`src/rtl/boot_load_ctrl.sv`:
```
// boot_load_ctrl
//   Frames a 32-bit valid/ready word stream into preload writes for the
//   mini-MIPS instruction and data memories. The core is held in reset
//   until an END header is accepted.
//
//   Header word: [31:30] cmd (01 IMEM, 10 DMEM, 11 END, 00 illegal),
//                [25:16] base address, [9:0] word count.
//
// Ports
//   clk           system clock, rising edge
//   rst           asynchronous active-low reset
//   start         one-cycle pulse; begins or restarts a load session
//   s_valid       stream word valid
//   s_ready       stream word accepted when s_valid & s_ready
//   s_data        stream word (header or payload)
//   inst_we       one-cycle instruction memory write strobe
//   inst_addr     instruction memory write address (zero-extended)
//   inst_data_in  instruction word to write
//   mem_we        one-cycle data memory write strobe
//   mem_addr      data memory write address (zero-extended)
//   mem_data_in   data word to write
//   cpu_rst       active-high core reset; low only in RUN
//   busy          high in HDR or DATA
//   done          high in RUN
//   err           high in ERR
module boot_load_ctrl #(
  parameter int unsigned IMEM_DEPTH = 32,
  parameter int unsigned DMEM_DEPTH = 32
) (
  input  logic        clk,
  input  logic        rst,
  input  logic        start,
  input  logic        s_valid,
  output logic        s_ready,
  input  logic [31:0] s_data,
  output logic        inst_we,
  output logic [31:0] inst_addr,
  output logic [31:0] inst_data_in,
  output logic        mem_we,
  output logic [31:0] mem_addr,
  output logic [31:0] mem_data_in,
  output logic        cpu_rst,
  output logic        busy,
  output logic        done,
  output logic        err
);

  typedef enum logic [2:0] {
    IDLE,
    HDR,
    DATA,
    RUN,
    ERR
  } state_t;

  state_t      state, state_nx;
  logic [10:0] ptr, ptr_nx;
  logic [9:0]  rem, rem_nx;
  logic        tgt_dmem, tgt_dmem_nx;

  logic        inst_we_nx, mem_we_nx;
  logic [31:0] inst_addr_nx, inst_data_nx, mem_addr_nx, mem_data_nx;
  logic        s_ready_nx, busy_nx, done_nx, err_nx, cpu_rst_nx;

  logic        hs;
  logic [1:0]  hdr_cmd;
  logic [9:0]  hdr_base, hdr_count;
  logic [10:0] hdr_sum, hdr_limit;
  logic        unused_hdr_bits;

  assign hs        = s_valid & s_ready;
  assign hdr_cmd   = s_data[31:30];
  assign hdr_base  = s_data[25:16];
  assign hdr_count = s_data[9:0];
  // 11-bit sum so base + count can never wrap before the depth compare
  assign hdr_sum   = {1'b0, hdr_base} + {1'b0, hdr_count};
  assign hdr_limit = (hdr_cmd == 2'b10) ? 11'(DMEM_DEPTH) : 11'(IMEM_DEPTH);
  assign unused_hdr_bits = ^{s_data[29:26], s_data[15:10]};

  always_comb begin
    state_nx     = state;
    ptr_nx       = ptr;
    rem_nx       = rem;
    tgt_dmem_nx  = tgt_dmem;
    inst_we_nx   = 1'b0;
    mem_we_nx    = 1'b0;
    inst_addr_nx = inst_addr;
    inst_data_nx = inst_data_in;
    mem_addr_nx  = mem_addr;
    mem_data_nx  = mem_data_in;

    unique case (state)
      IDLE: begin
        if (start) state_nx = HDR;
      end
      HDR: begin
        if (hs) begin
          unique case (hdr_cmd)
            2'b00: state_nx = ERR;
            2'b11: state_nx = RUN;
            default: begin
              if (hdr_sum > hdr_limit) begin
                state_nx = ERR;
              end else if (hdr_count != 10'd0) begin
                tgt_dmem_nx = (hdr_cmd == 2'b10);
                ptr_nx      = {1'b0, hdr_base};
                rem_nx      = hdr_count;
                state_nx    = DATA;
              end
            end
          endcase
        end
      end
      DATA: begin
        if (hs) begin
          if (tgt_dmem) begin
            mem_we_nx   = 1'b1;
            mem_addr_nx = {21'd0, ptr};
            mem_data_nx = s_data;
          end else begin
            inst_we_nx   = 1'b1;
            inst_addr_nx = {21'd0, ptr};
            inst_data_nx = s_data;
          end
          ptr_nx = ptr + 11'd1;
          rem_nx = rem - 10'd1;
          if (rem == 10'd1) state_nx = HDR;
        end
      end
      RUN, ERR: begin
        if (start) state_nx = HDR;
      end
      default: state_nx = IDLE;
    endcase

    // Status outputs are registered from the next state so they line up
    // with the state they describe.
    s_ready_nx = (state_nx == HDR) || (state_nx == DATA);
    busy_nx    = s_ready_nx;
    done_nx    = (state_nx == RUN);
    err_nx     = (state_nx == ERR);
    cpu_rst_nx = (state_nx != RUN);
  end

  always_ff @(posedge clk or negedge rst) begin
    if (!rst) begin
      state        <= IDLE;
      ptr          <= '0;
      rem          <= '0;
      tgt_dmem     <= 1'b0;
      inst_we      <= 1'b0;
      inst_addr    <= '0;
      inst_data_in <= '0;
      mem_we       <= 1'b0;
      mem_addr     <= '0;
      mem_data_in  <= '0;
      s_ready      <= 1'b0;
      busy         <= 1'b0;
      done         <= 1'b0;
      err          <= 1'b0;
      cpu_rst      <= 1'b1;
    end else begin
      state        <= state_nx;
      ptr          <= ptr_nx;
      rem          <= rem_nx;
      tgt_dmem     <= tgt_dmem_nx;
      inst_we      <= inst_we_nx;
      inst_addr    <= inst_addr_nx;
      inst_data_in <= inst_data_nx;
      mem_we       <= mem_we_nx;
      mem_addr     <= mem_addr_nx;
      mem_data_in  <= mem_data_nx;
      s_ready      <= s_ready_nx;
      busy         <= busy_nx;
      done         <= done_nx;
      err          <= err_nx;
      cpu_rst      <= cpu_rst_nx;
    end
  end

endmodule

```
`config.mk`:
```
export PLATFORM = asap7
export DESIGN_NAME = boot_load_ctrl
export DESIGN_NICKNAME = d
export VERILOG_FILES = /design/src/rtl/boot_load_ctrl.sv
export SDC_FILE = /design/constraint.sdc
export NUM_CORES = 1
export LEC_CHECK = 0
export ABC_AREA = 1
export BUFFER_PORTS_ARGS = -buffer_cell BUFx2_ASAP7_75t_R
export CORE_ASPECT_RATIO = 0.5
export CORE_MARGIN = 1
export CORE_UTILIZATION = 24
export CORNER = WC
export DETAILED_ROUTE_END_ITERATION = 12
export SKIP_LAST_GASP = 1
export SLEW_MARGIN = 30
export SYNTH_ARGS = -nofsm -noshare
export SYNTH_HDL_FRONTEND = slang
export SYNTH_SLANG_ARGS = --single-unit
```
`constraint.sdc`:
```
# times in ps, capacitances in fF
create_clock -name clk -period 820 [get_ports clk]
set_input_delay 0 -clock clk [delete_from_list [all_inputs] [get_ports clk]]
set_output_delay 0 -clock clk [all_outputs]
set_load 5 [all_outputs]
```
After elaboration in Yosys (flattened, before gate mapping):

Index checks and enable logic that the tools add are counted.
W data, S select, Z words.

* add/sub/neg operators: 3
* magnitude comparators: 1
* equal/unequal tests: 17
* muxes and demuxes: 26
* bitwise logic cells: 4
* reduce and logical (&&, ||, !) cells: 11

Operator list (count)
* $mux W11: 5
* $mux W10: 5
* $pmux W11 S2: 1
* $pmux W10 S2: 1
* $mux W3: 6
* $eq A3 B2 Y1 const B: 4
* $add A10 B10 Y11: 1
* $add A11 B1 Y11 const B: 1
* $gt A11 B6 Y1 const B: 1
* $eq A10 B1 Y1 const B: 1
* $ne A2 B2 Y1 const B: 5
* $reduce_bool A10 Y1: 1
* $sub A10 B1 Y10 const B: 1
* $pmux W3 S3: 1
* $eq A3 B1 Y1 const B: 2
* $eq A3 B3 Y1 const B: 2
* $mux W1: 6
* $pmux W3 S2: 1
* $reduce_and A3 Y1: 2
* $reduce_and A6 Y1: 1
* $reduce_and A5 Y1: 1
* $eq A2 B2 Y1 const B: 2
* $logic_not A3 Y1: 1
* $ne A3 B2 Y1 const B: 1
* other kinds (7): 9

* bits in registers: 117
* bits of input ports: 36
* output and inout port bits: 135
* logic and storage cells: 76

Logic depth before layout (Yosys ltp):

* word-level depth: 8
* mapped depth: 18

Least setup slack after synthesis:

OpenSTA, ideal clock, no wires.

* kind: in2reg
* from: input port s_data[17]
* to: register ptr[2]
* library setup time: 36.8 ps
* arrival: 530.7 ps
* required time: 783.2 ps
* path slack: 252.4 ps
* stages: 18
* path buffers: 3
* cell sequence: BUFx3 -> NOR2x1 -> OAI21x1 -> INVx2 -> FAx1 -> AO21x2 -> NAND2x1 -> OAI21x1 -> XOR2x1 -> INVx2 -> NAND2x1 -> NOR2x1 -> NAND2x1 -> AO21x1 -> BUFx6f -> BUFx12f -> NAND2x2 -> OAI21x1

* longest elaborated chain between the ends: 4

Ends and longest elaborated chain
* start, declared: RTL line 35 `input logic [31:0] s_data,`
* $add A10 B10 Y11: RTL line 76 `assign hdr_sum = {1'b0, hdr_base} + {1'b0, hdr_count};`
* $gt A11 B6 Y1: RTL line 102 `if (hdr_sum > hdr_limit) begin`
* $ne A2 B2 Y1 (no source line)
* $reduce_and A6 Y1 (no source line)
* end signal, assigned: RTL line 164 `ptr <= ptr_nx;`
* end, declared: RTL line 57 `logic [10:0] ptr, ptr_nx;`

No other way between the ends.
A chain may end at the register's enable or synchronous reset.

Final worst setup path:

* from: input port s_data[0]
* to: register ptr[6]

* longest elaborated chain between the ends: 4
* elaborated cells on any way between the ends: 6

Ends and longest elaborated chain (RTL line)
* $add A10 B10 Y11: 76
* $gt A11 B6 Y1: 102
* $ne A2 B2 Y1 (no source line)
* $reduce_and A6 Y1 (no source line) *

Mark *: on every way between the ends. The rest lies on a longest branch, timed or not.

==> run metrics <==
Core ar.=between 400 and 500 sq um; sink count of the clock tree=about 120; leading post-synthesis cells by instance count=154 x INVx1_ASAP7_75t_R, 130 x NOR2x1_ASAP7_75t_R, 116 x DFFASRHQNx1_ASAP7_75t_R; number of standard cells in the layout, taps in and fillers out=between 1,000 and 1,500; overall routing resource usage=between 5 and 6%; number of CTS-inserted buffers=17; hold-critical path depth=4; post-synthesis sequential element count=~120; kind of end point of the critical path=flip-flop; cell taking the most area after synthesis=DFFASRHQNx1_ASAP7_75t_R; count of input and output buffers=approximately 130; vias after detailed routing=7,468; DRT Wirelength=around 2.3 mm; Fin. Hold Viols=0; number of antenna diodes=0; final estimated routing congestion in global placement=roughly 0.54; power density normalized to cell area=5090 nW/um^2; post-synthesis sequential area ratio=between 40% and 50%; Top Ports=roughly 170; critical path's slowest cell=FAx1_ASAP7_75t_R; startpoint of the worst hold path=s_data[5]; buffers inserted during post-CTS setup optimization=0; mean area per synthesized cell=between 0.1 and 0.15 sq um; post-route antenna net violation count=0; root buffer cell=BUFx8_ASAP7_75t_R; number of slew-limit violations in the final report=0; data required time at the worst endpoint=approximately 880 ps; clock buffer depth=2; M2 Wirelength=between 700 and 800 um; post-detail-place hpwl=approximately 1.6 mm; Critical Setup Path Class=in -> reg; most used cell, CP=NAND2x1_ASAP7_75t_R; fraction of the cycle the final worst path needs=a little under 80%; H-tree levels=4; die width=30.9 um; clock-pin slew on the worst setup and hold paths=between 15 and 20 ps; share of the synthesized area in the top cell type=a little over two fifths; first-pass GRT wire length=about 3.5 mm; amount of wire on M4 after detailed routing=120 um; Largest stage delay, worst path=~90 ps; Tmin final=about 640 ps; layout cell share with drive strength beyond 1=between 30 and 40%; leading register cell type out of synthesis=DFFASRHQNx1_ASAP7_75t_R; Initial Util=between 20% and 30%; Post-Syn Instances=about 780; cells along the critical path=BUFx2 > BUFx2 > BUFx2 > NAND2x1 > OAI21x1 > INVx2 > FAx1 > AO21x2 > NAND2x1 > OAI21x1 > XOR2x1 > INVx2 > NAND2x1 > NOR2x1 > NAND2x1 > AO21x2 > BUFx5 > NAND2x2 > OAI21x1; leakage power figure=about 1400 nW; Post-CTS Hold Fix Bufs=around 140; NumNets Final=about 1,200; path depth of the worst reg2reg path=8; Final setup viols=0; cell class contributing the biggest share of worst-path delay=buffers and inverters; # fillers=between 1,500 and 2,000; Worst R2R Start=state[0]; area overhead of the layout relative to synthesis=34.6%; clock tree from TritonCTS=done; type of the most critical hold path=in -> reg; Fin Setup TNS=0 ps; residual overflow from global routing=0; number of iterations in the first detailed-routing pass=2; number of global-route vias before repair=just over 7,000; DRC violation total after the first TritonRoute iteration=about 110; worst slew slack as a fraction of its limit=46.1%; dpl cells=1,126; worst IR drop on VDD=around 1.6 mV; Total Die Area=around 510 sq um; Worst Path Max Fanout=18; Multi-input gate area=roughly 43 sq um; Netlist Area Pre-Place=around 100 sq um; footprint of the flip-flops and latches=44.0 sq um; CP Launch Type=input port; number of buffers and inverters on the critical path=6; residual DRC count=0; hold slack=around 7 ps; vertical die dimension=about 16 um; number of different library cells in the post-synthesis netlist=36; post-route clock skew=roughly 14 ps; routed wirelength normalized by instance count=roughly 1.7 um; Max-cap violations=0; transition time of the tightest slew-check pin=172 ps; most frequently used cell type in the post-synthesis netlist=INVx1_ASAP7_75t_R; status=complete, no violations; unrepaired setup endpoints after global routing=false; Worst Hold End=mem_data_in[5]; number of rows created at floorplan=53; arrival time at the worst endpoint=approximately 700 ps; register-to-register setup slack=approximately 250 ps; FF-to-FF End=ptr[6]; maximum number of pins on one net before global-route repair=74; M3 wire length=roughly 1.2 mm; synth top area cells=DFFASRHQNx1_ASAP7_75t_R 44%, NOR2x1_ASAP7_75t_R 11%, AO21x1_ASAP7_75t_R 9.5%; mean number of vias per cell=5.71; Layout Utilization=between 30% and 40%; fraction of registers with async set/reset=between 90% and 100%; latest clock arrival within the worst-skew pair=roughly 120 ps; Max Fclk=between 1500 and 2000 MHz; yosys synthesis warning count=1
[kinds of logic after synthesis]
kind of cell	count (synthesis)	synth area share, %
buffers and inverters	235	13.4
and+or+nand+nor	218	20.7
AOI/OAI and AO/OA	176	17.2
DFF	116	43.8
xor gates and xnor gates	27	4.37
adders and majority gates	3	0.464
other	2	0.0871
[area by class of cell]
cell class	count	share of cell area, %
repair buffers	290	16.8
tie cells	158	5.11
well taps	133	2.87
multi-input cells	424	31.8
clock buffers	18	4.08
clock inverters	14	1.81
inverters	156	5.07
flip-flops and latches	116	32.5
[placed cells by master, fill, tap and decap left out, drive strengths merged, types with 2 or more instances in the layout]
cell type  synthesis  routed
NAND2             50      50
DFFASRHQN        116     116
AOI21             16      16
TIEHI              1     116
OR2                3       3
AO21             110     110
NOR2             130     130
TIELO              1      42
CKINVDC            0       5
OA21               9       9
XNOR2              7       7
AND5               2       2
OAI21             37      37
AO22               2       2
NOR3               2       2
AND4               2       2
INV              156     165
NAND3              4       4
AND2              11      11
XOR2              20      20
AND3              12      12
MAJ                2       2
BUF               79     308
[layer usage]
layer  vias up  share of wire [%]  global-route usage, %
M7           -                  0                      0
M5           0                7.7                   2.60
M3         355                 53                   12.3
M6           0                  0                      0
M1        2924                  -                      -
M4         178                5.3                   1.20
M2        4011                 34                   10.4
[worst reg2reg max path: cells and delay by family, from the launching register on]
family | cells | stage delay (ps)
flops | 1 | 118
buf+inv | 3 | 151
simple gates | 2 | 117
compound gates | 3 | 142
[state kept, by name (all words and copies together) (netlist names)]
signal	flops
inst_data_in	32
mem_we	1
busy	1
ptr	11
inst_addr	11
state	2
mem_data_in	32
inst_we	1
err	1
rem	10
tgt_dmem	1
done	1
mem_addr	11
cpu_rst	1
[worst max path at each step]
stage / start / slack (ps) / cells past startpoint / to
floorplan: s_data[17] / 252 / 18 / ptr[2]
global placement: s_data[0] / 122 / 17 / ptr[5]
detailed placement: s_data[0] / 120 / 17 / ptr[3]
CTS: s_data[0] / 184 / 19 / ptr[6]
global route: s_data[0] / 151 / 19 / ptr[7]
finish: s_data[0] / 178 / 19 / ptr[6]
[stage by stage]
stage / total power, mW / setup slack (ps) / instance area [sq um]
floorplan: 0.431 / 252 / 107
global placement: 0.474 / 122 / 115
detailed placement: 0.475 / 120 / 115
CTS: 0.690 / 184 / 133
global route: 0.713 / 151 / 135
finish: 0.689 / 178 / 135
[power breakdown]
group,switching (mW),internal [mW]
Clock,0.0739,0.122
Combinational,0.164,0.120
Sequential,0.0291,0.179
No activity file was read; power rests on OpenSTA's default activity.
